[src/rtl/alu_pkg.sv]
// Shared ALU opcode and issue-FSM definitions, used by the issue unit and the external ALU.
package alu_pkg;

    typedef enum logic [3:0] {
        ADD = 4'd0,
        SUB = 4'd1,
        MUL = 4'd2,
        AND = 4'd3,
        OR  = 4'd4,
        XOR = 4'd5,
        NOT = 4'd6,
        SLL = 4'd7,
        SRL = 4'd8
    } alu_op_t;

    // Every opcode above this value is rejected without touching the ALU.
    localparam alu_op_t LAST_OP = SRL;

    typedef enum logic [1:0] {
        IDLE,
        ISSUE,
        RESP
    } state_t;

endpackage

[src/rtl/alu_issue_unit.sv]
// Accepts one command at a time, holds it on an external ALU for ALULatency cycles,
// then presents the captured result until the consumer takes it.
module alu_issue_unit
    import alu_pkg::*;
#(
    parameter int dataWidth   = 32,
    parameter int selectWidth = 4,
    parameter int ALULatency  = 1
) (
    input  logic                   clk,
    input  logic                   reset,
    input  logic                   cmdValid,
    output logic                   cmdReady,
    input  logic [selectWidth-1:0] cmdOp,
    input  logic [dataWidth-1:0]   cmdA,
    input  logic [dataWidth-1:0]   cmdB,
    output logic [dataWidth-1:0]   inputA,
    output logic [dataWidth-1:0]   inputB,
    output logic [selectWidth-1:0] ALUSelect,
    input  logic [dataWidth-1:0]   dataOut,
    input  logic [dataWidth-1:0]   dataOutHigh,
    output logic                   rspValid,
    input  logic                   rspReady,
    output logic [dataWidth-1:0]   rspData,
    output logic [dataWidth-1:0]   rspDataHigh,
    output logic                   rspError,
    output logic [15:0]            doneCount
);

    state_t                 state;
    state_t                 state_next;
    logic [selectWidth-1:0] op_reg;
    logic [dataWidth-1:0]   a_reg;
    logic [dataWidth-1:0]   b_reg;
    logic [3:0]             count;
    logic                   accept;
    logic                   op_legal;
    logic                   last_issue;
    logic                   rsp_done;

    assign cmdReady   = (state == IDLE);
    assign rspValid   = (state == RESP);
    assign accept     = cmdValid && cmdReady;
    assign op_legal   = (int'(cmdOp) <= int'(LAST_OP));
    assign last_issue = (state == ISSUE) && (count == 4'd1);
    assign rsp_done   = rspValid && rspReady;

    // The ALU only ever sees the registered command, and only while it is being issued.
    assign inputA    = (state == ISSUE) ? a_reg  : '0;
    assign inputB    = (state == ISSUE) ? b_reg  : '0;
    assign ALUSelect = (state == ISSUE) ? op_reg : '0;

    always_ff @(posedge clk) begin
        if (reset) begin
            state <= IDLE;
        end else begin
            state <= state_next;
        end
    end

    always_comb begin
        state_next = state;
        case (state)
            IDLE:    if (accept) state_next = op_legal ? ISSUE : RESP;
            ISSUE:   if (count == 4'd1) state_next = RESP;
            RESP:    if (rspReady) state_next = IDLE;
            default: state_next = IDLE;
        endcase
    end

    always_ff @(posedge clk) begin
        if (reset) begin
            op_reg      <= '0;
            a_reg       <= '0;
            b_reg       <= '0;
            count       <= '0;
            rspData     <= '0;
            rspDataHigh <= '0;
            rspError    <= 1'b0;
            doneCount   <= '0;
        end else begin
            if (accept) begin
                op_reg <= cmdOp;
                a_reg  <= cmdA;
                b_reg  <= cmdB;
                count  <= op_legal ? 4'(ALULatency) : 4'd0;
                // An illegal opcode skips the ALU and responds with an all-zero error result.
                if (!op_legal) begin
                    rspData     <= '0;
                    rspDataHigh <= '0;
                    rspError    <= 1'b1;
                end
            end
            if (state == ISSUE) begin
                count <= count - 4'd1;
            end
            if (last_issue) begin
                rspData     <= dataOut;
                rspDataHigh <= dataOutHigh;
                rspError    <= 1'b0;
            end
            if (rsp_done) begin
                doneCount <= doneCount + 16'd1;
            end
        end
    end

endmodule

[config.mk]
export PLATFORM = asap7
export DESIGN_NAME = alu_issue_unit
export DESIGN_NICKNAME = d
export VERILOG_FILES = /design/src/rtl/alu_pkg.sv /design/src/rtl/alu_issue_unit.sv
export SDC_FILE = /design/constraint.sdc
export NUM_CORES = 1
export LEC_CHECK = 0
export CAP_MARGIN = 5
export CORE_ASPECT_RATIO = 1.4
export CORE_UTILIZATION = 35
export CORNER = BC
export CTS_CLUSTER_DIAMETER = 5
export DETAILED_ROUTE_END_ITERATION = 10
export DONT_BUFFER_PORTS = 1
export HOLD_SLACK_MARGIN = 3.0
export PLACE_DENSITY = 0.52
export SLEW_MARGIN = 20
export SYNTH_ARGS = -nofsm -noshare
export SYNTH_HDL_FRONTEND = slang
export SYNTH_SLANG_ARGS = --single-unit
[constraint.sdc]
# times in ps, capacitances in fF
create_clock -name clk -period 170 [get_ports clk]
set_clock_uncertainty 5 [all_clocks]
set_input_delay 0 -clock clk [delete_from_list [all_inputs] [get_ports clk]]
set_output_delay 0 -clock clk [all_outputs]
set_load 0.5 [all_outputs]
==> results of run 1 <==
==> through the flow <==
step	setup TNS (ps)	std cells	power, mW	instance area (sq um)	hold slack, ps
3_5_place_dp	-1584	795	1.99	96.8	-8.38
5_1_grt	-5350	1256	3.87	142	-51.4
6_report	-4173	1256	3.78	142	-46.7
2_1_floorplan	-630	659	1.93	91.6	-2.70
4_1_cts	-4224	1035	3.64	125	-58.5
3_3_place_gp	-1227	795	1.98	96.8	-8.43
==> logic make-up (layout without fill, tap and decap cells) <==
kind of cell              count (synthesis)  in the layout
DFF                                     155            155
buffers and inverters                   146            602
xor gates and xnor gates                  1              1
and+or+nand+nor                         191            192
AOI/OAI and AO/OA                       166            166
==> report_power, final <==
| group | total (mW) | internal (mW) | switching (mW) |
|---|---|---|---|
| Combinational | 0.747 | 0.440 | 0.307 |
| Sequential | 1.57 | 1.50 | 0.0752 |
| Clock | 1.46 | 0.910 | 0.553 |
==> path summary, 6_finish.rpt <==
check / to / slack (ps) / depth (start not counted)
setup / recovery: inputA[17] / -38 / 7
setup reg to reg: rspDataHigh[17] / -25 / 8
hold reg to reg: rspData[26] / 42 / 2
hold / removal: b_reg[31] / -47 / 2
==> routing by layer <==
metal,vias up,share of wire [%],track usage (%)
M7,-,0,0
M2,4390,31,16.3
M4,155,13,4.70
M5,0,4.5,3.33
M6,0,0,0
M3,698,51,18.3
M1,3168,-,-
==> critical path, cell delays in order, from the launching register on <==
cell      delay (ps)
DFFHQNx1          45
BUFx3             18
INVx2              6
BUFx6f            14
NAND2x2           12
BUFx6f            17
BUFx12f           14
NOR2x1             9
==> repair_timing <==
| item | 4_1_cts | 5_1_grt |
|---|---|---|
| cloned | 19 | 8 |
| hold buffers | 174 | 210 |
| resized for setup | 87 | 24 |
| setup endpoints to repair | 206 | 211 |
| setup buffers | 18 | 8 |
| pin swaps | 78 | 26 |
| hold endpoints to repair | 155 | 133 |
==> cell type report <==
type,instances,area [sq um],share of cell area (%)
multi-input cells,359,39.9,28.2
clock buffers,25,5.37,3.78
inverters,90,3.98,2.81
flip-flops and latches,155,45.2,31.9
well taps,140,4.08,2.88
clock inverters,6,0.496,0.350
repair buffers,481,42.7,30.1
==> cells in the mapped netlist <==
master and number:
AOI211x1 2, DFFHQNx1 155, BUFx3 5, OA21x2 10
AO21x1 4, AO31x2 1, OAI21x1 3, AND2x2 5
AO32x1 64, OR4x1 2, BUFx2 42, NOR2x1 71
OA211x2 70, NOR3x1 1, XNOR2x2 1, INVx1 90
NAND2x1 75, AND5x1 4, OR3x1 10, OA31x2 6
OAI22x1 1, AND3x1 10, OR2x2 3, BUFx6f 9
AND4x1 5, OR5x1 5, AOI21x1 5
==> results.toml, run 1 <==
[status]
run_status = "finished, violations left"
violations = "hold timing, setup timing"

[die]
die_x_um = 15.6
start_util_pct = 35.5
die_h_um = 21.1
core-area_sq_um = 257
io_pins = 287
num_rows = 70
die-area_sq_um = 330

[place]
place_congestion = 0.555
dp_hpwl_um = 1580
pre_cts_slack_ps = -18.8
portBuffers = 0

[yosys]
synth_xor_area_share_pct = 0.176
synth_warnings = 1
synth_area_leaders = "DFFHQNx1, OA211x2, AO32x1"
synth_top_area_share_pct = 49.5
syn-num-nets = 795
synth_compound_area_share_pct = 21.9
syn-instance-count = 659
syn-cell-area_sq_um = 91.2
synthDistinctLibCells = 27
ys_seq_area_share_pct = 49.5
synth_comb_area_leader = "compound AO/OA/AOI/OAI gates"
ys_seq_elements = 155
synth_area_per_cell_sq_um = 0.138
synthAdderAreaFrac_pct = 0
synth_simple_gate_area_share_pct = 18.8
synth.largest_area_cell = "DFFHQNx1"

[global_route]
grt.overflow.total = 0
grt_pass1_wl_um = 3690
grt_use_total_pct = 8.75
grt_max_degree = 60
grt_pass1_vias = 6962

[sta]
fmax_mhz = 4800
slew_violations = 0
fin_crit_sh_pct = 123
rsz0062_at_grt = "true"
worstMarginPinSlew_ps = 85.9
hold_ws_ps = -46.7
hold_viol_final = 132
setup_violations = 199
slew_headroom_pct = 73.1
setup_slack_ps = -38.3
layout_min_cycle_time_ps = 208

[detailed_routing]
route.m4.wl_um = 380
routedWlPerCell_um = 2.28
drtPass1Iterations = 4
ant_nets = 0
drc = 0
vias_per_cell = 6.70
drt_wl_total_um = 2860
wl_m3_um = 1470
via_count = 8411
first_iter_violations = 112
wl_m2_um = 879

[setup_path]
cp.required_ps = 165
r2r-start = "state[1]"
path_max_fanout = 7
critPathLaunchType = "flop"
criticalPathCategory = "flop to primary output"
critPathLaunch = "state[0]"
arrival_ps = 203
critPathCaptureType = "primary output"

[power]
power_density_nw_per_um2 = 26700
vdd.ir_drop.worst_uv = 8670
p_leak_nw = 93.7

[clocking]
cts_sinks = 155
cts_tree = "built"
clkTransAtPathRegs_ps = 13
h-tree-depth = 4
cts_buffers = 17
clk_latency_ps = 62
cts_root_buf = "BUFx4"
clock_path_buffers = 2

[layout]
mostFrequentLayoutCell = "BUFx2"
fill_cells = 1050
diodes = 0
mostFrequentLayoutCells = "BUFx2, DFFHQNx1, INVx1, NAND2x1, OA211x2"
post-route-util_pct = 55.1
drive_gt1_share_pct = 58.2
area_delta_synth_final_pct = 55.4
nets = 1240

[hold_path]
hold_path_class = "input pin to flop"
min_from = "cmdB[31]"

[run]
maxCapViolCount = 0
Power figures use the tool's default switching activity.
==> run 2, diff against run 1 <==
CORE_UTILIZATION = 45   (was 35)
PLACE_DENSITY = 0.67   (was 0.52)
==> results.toml, run 2 (same netlist as run 1, synthesis figures left out) <==
[sta]
fin_crit_sh_pct = 122
slew_headroom_pct = 50.3
fmax_mhz = 4830
worstMarginPinSlew_ps = 159
setup_slack_ps = -37.2
hold_ws_ps = -46.7
setup_violations = 216
hold_viol_final = 132
rsz0062_at_grt = "true"
tns_ps = -4942
slew_violations = 0
layout_min_cycle_time_ps = 207

[power]
p_leak_nw = 96.9
vdd.ir_drop.worst_uv = 10600
power_density_nw_per_um2 = 26300
power_mw = 3.77

[clocking]
cts_buffers = 17
h-tree-depth = 4
clkTransAtPathRegs_ps = 12
cts_root_buf = "BUFx4"
clock_path_buffers = 2
cts_tree = "built"
clk_latency_ps = 61
cts_sinks = 155

[status]
run_status = "finished, violations left"
violations = "hold timing, setup timing"

[die]
die-area_sq_um = 264
num_rows = 62
start_util_pct = 45.5
io_pins = 287
core-area_sq_um = 201
die_h_um = 18.8
die_x_um = 14.0

[setup_path]
cp.required_ps = 214
criticalPathCategory = "flop to flop"
critPathLaunchType = "flop"
critPathCaptureType = "flop"
arrival_ps = 251
path_max_fanout = 8

[global_route]
grt.overflow.total = 0
grt_pass1_wl_um = 3860
grt_pass1_vias = 7257
grt_max_degree = 90
grt_use_total_pct = 11.5

[detailed_routing]
drt_wl_total_um = 3050
via_count = 8729
first_iter_violations = 280
routedWlPerCell_um = 2.44
vias_per_cell = 6.97
ant_nets = 0
drtPass1Iterations = 4
drc = 0

[layout]
post-route-util_pct = 71.4
mostFrequentLayoutCell = "BUFx2"
diodes = 0
area_delta_synth_final_pct = 57.0
mostFrequentLayoutCells = "BUFx2, DFFHQNx1, INVx1, NAND2x1, OA211x2"
drive_gt1_share_pct = 58.1
nets = 1253
final_cells = 1252

[place]
portBuffers = 0
place_congestion = 0.594
placed_cells = 768
dp_hpwl_um = 1500

[hold_path]
hold_path_class = "input pin to flop"

[run]
maxCapViolCount = 0
run 2: final cells by class:
cell class                 count  area, sq um
multi-input combinational    359         39.6
inverter                      90         3.99
timing repair buffer         494         45.3
clock buffer                  27         5.28
fill                         733         57.5
sequential                   155         45.2
clock inverter                 3        0.219
tap                          124         3.62
run 2: final timing paths:
check,start,end,slack (ps),cells after the start
setup reg to reg,state[1],rspData[16],-37,7
hold reg to reg,rspDataHigh[2],rspDataHigh[2],43,2
setup / recovery,state[1],rspData[16],-37,7
hold / removal,cmdB[15],b_reg[15],-47,2
run 2: through the flow:
| stage | worst slack (ps) | area (sq um) |
|---|---|---|
| floorplan | -11.8 | 91.6 |
| global placement | -22.3 | 95.2 |
| detailed placement | -24.9 | 95.2 |
| CTS | -33.4 | 127 |
| global route | -44.5 | 143 |
| finish | -37.2 | 143 |
run 2: layer usage:
| metal | wire [um] | global-route usage, % |
|---|---|---|
| M7 | 0 | 0 |
| M6 | 0 | 0 |
| M5 | 188 | 4.44 |
| M4 | 397 | 6.15 |
| M3 | 1590 | 23.9 |
| M2 | 882 | 21.5 |
run 2: power breakdown:
group,switching [mW],internal [mW],leakage (nW)
clock,0.531,0.863,5.12
sequential,0.0744,1.50,25.3
combinational,0.324,0.477,66.5
total,0.929,2.84,96.9
run 2: timing repair:
item / in CTS / in global routing
endpoints found under the setup margin: 212 / 220
gates cloned: 35 / 1
endpoints found under the hold margin: 155 / 132
gates resized for setup: 121 / 18
setup buffers: 31 / 9
pin swaps: 67 / 63
hold buffers: 174 / 210
run 2: critical path: stages, from the launching register on:
cell      delay [ps]
DFFHQNx1          42
BUFx3             17
INVx2              6
OR5x1             44
NOR2x2            16
BUFx6f            20
BUFx16f           18
AO32x1            21
==> run 3, diff against run 2 <==
CTS_BUF_LIST = BUFx4_ASAP7_75t_R BUFx8_ASAP7_75t_R   (was not set)
==> results.toml, run 3 (same netlist as run 1, synthesis figures left out) <==
[detailed_routing]
via_count = 8851
vias_per_cell = 7.01
drc = 0
ant_nets = 0
wl_m2_um = 885
drt_wl_total_um = 3140
first_iter_violations = 200
drtPass1Iterations = 4
wl_m3_um = 1610
routedWlPerCell_um = 2.48
route.m4.wl_um = 432

[clocking]
clkTransAtPathRegs_ps = 13
clk_latency_ps = 59
clock_path_buffers = 2
cts_buffers = 17
cts_tree = "built"
cts_root_buf = "BUFx4"
cts_sinks = 155
h-tree-depth = 4

[layout]
post-route-util_pct = 71.2
diodes = 0
area_delta_synth_final_pct = 56.6
nets = 1264
drive_gt1_share_pct = 58.2
mostFrequentLayoutCells = "BUFx2, DFFHQNx1, INVx1, NAND2x1, OA211x2"
mostFrequentLayoutCell = "BUFx2"
final_cell_area_sq_um = 143

[die]
start_util_pct = 45.5
io_pins = 287
die_h_um = 18.8
die_x_um = 14.0
num_rows = 62
die-area_sq_um = 264
core-area_sq_um = 201

[status]
run_status = "finished, violations left"
violations = "hold timing, setup timing"

[setup_path]
max_stage_delay_ps = 40
criticalPathCategory = "flop to primary output"
rr_endpoint = "rspData[21]"
cp_slowest_cell = "DFFHQNx1"
critPathCaptureType = "primary output"
path_max_fanout = 12
critPathLaunchType = "flop"
crit_top_cell = "BUFx6f"
worstPathCellList = "BUFx3 -> INVx3 -> BUFx6f -> NAND2x2 -> BUFx6f -> BUFx12f -> NOR2x1"
r2r_slack_ps = -28
arrival_ps = 198
reg2reg_depth = 7
cp.required_ps = 165
cp.depth = 7
r2r-start = "state[1]"
cpLargestDelayFamily = "buffers and inverters"
critPathBufInv = 5

[global_route]
grt_pass1_wl_um = 3980
grt.overflow.total = 0
grt_pass1_vias = 7375
grt_max_degree = 90
grt_use_total_pct = 11.9

[sta]
fin_crit_sh_pct = 119
rsz0062_at_grt = "true"
setup_violations = 218
setup_slack_ps = -32.6
fmax_mhz = 4940
worstMarginPinSlew_ps = 133
layout_min_cycle_time_ps = 203
slew_headroom_pct = 58.5
hold_viol_final = 132
hold_ws_ps = -44.3
slew_violations = 0

[hold_path]
min_from = "cmdB[4]"
whs_path_depth = 2
min_to = "b_reg[4]"
hold_path_class = "input pin to flop"

[place]
portBuffers = 0
dpl_cell_area_sq_um = 95.2
dp_hpwl_um = 1500
place_congestion = 0.594

[power]
power_density_nw_per_um2 = 24400
p_leak_nw = 96.6
power_mw = 3.48
vdd.ir_drop.worst_uv = 8440

[run]
maxCapViolCount = 0
## run 3: cell types whose count changed in the layout (fill, tap and decap cells not counted), sizes merged
cell,delta
NAND2,+1
BUF,+6
INV,+4
## run 3: area by class of cell
class / instances / area (sq um)
inverters: 90 / 3.99
flip-flops and latches: 155 / 45.2
repair buffers: 504 / 46.5
multi-input cells: 360 / 39.3
well taps: 124 / 3.62
clock buffers: 23 / 3.73
clock inverters: 7 / 0.510
fillers: 728 / 57.8
## run 3: how the worst max path moves through the flow
stage	from	to	slack, ps
6_report	state[0]	inputA[2]	-33
5_1_grt	state[0]	inputA[24]	-40
4_1_cts	state[0]	inputB[2]	-31
3_5_place_dp	state[1]	count[1]	-25
3_3_place_gp	state[1]	count[1]	-22
2_1_floorplan	count[2]	rspDataHigh[27]	-12
## run 3: routing by layer
metal  share of wire, %  GRT usage, %  up-vias
M5                  6.5          5.20        0
M6                    0        0.0486        0
M4                   14          6.25      211
M1                    -             -     3216
M3                   51          24.9      887
M2                   28          22.0     4537
M7                    0         0.106        -
## run 3: power breakdown
part | leakage [nW] | internal, mW | switching [mW] | total (mW)
combinational | 67.8 | 0.486 | 0.333 | 0.819
sequential | 25.3 | 1.49 | 0.0736 | 1.57
clock | 3.54 | 0.580 | 0.515 | 1.10
## run 3: worst reg2reg max path: stages (launching register included)
cell      delay, ps
DFFHQNx1         43
BUFx3            17
INVx2             5
OR5x1            41
NOR2x2           20
BUFx6f           19
BUFx16f          16
AO32x1           21
## run 3: what timing repair did
item,4_1_cts,5_1_grt
setup endpoints to repair,212,220
pin swaps,79,56
hold endpoints to repair,155,132
hold buffers,175,212
setup buffers,34,10
gates resized for setup,114,13
cloned,37,2
## run 3: stage by stage
step	worst slack (ps)	hold WS, ps	cells	TNS, ps
4_1_cts	-30.7	-54.8	1043	-3709
3_3_place_gp	-22.3	-9.04	768	-2033
2_1_floorplan	-11.8	-2.70	659	-630
6_report	-32.6	-44.3	1263	-4398
5_1_grt	-40.3	-49.1	1263	-5491
3_5_place_dp	-24.9	-8.91	768	-2344
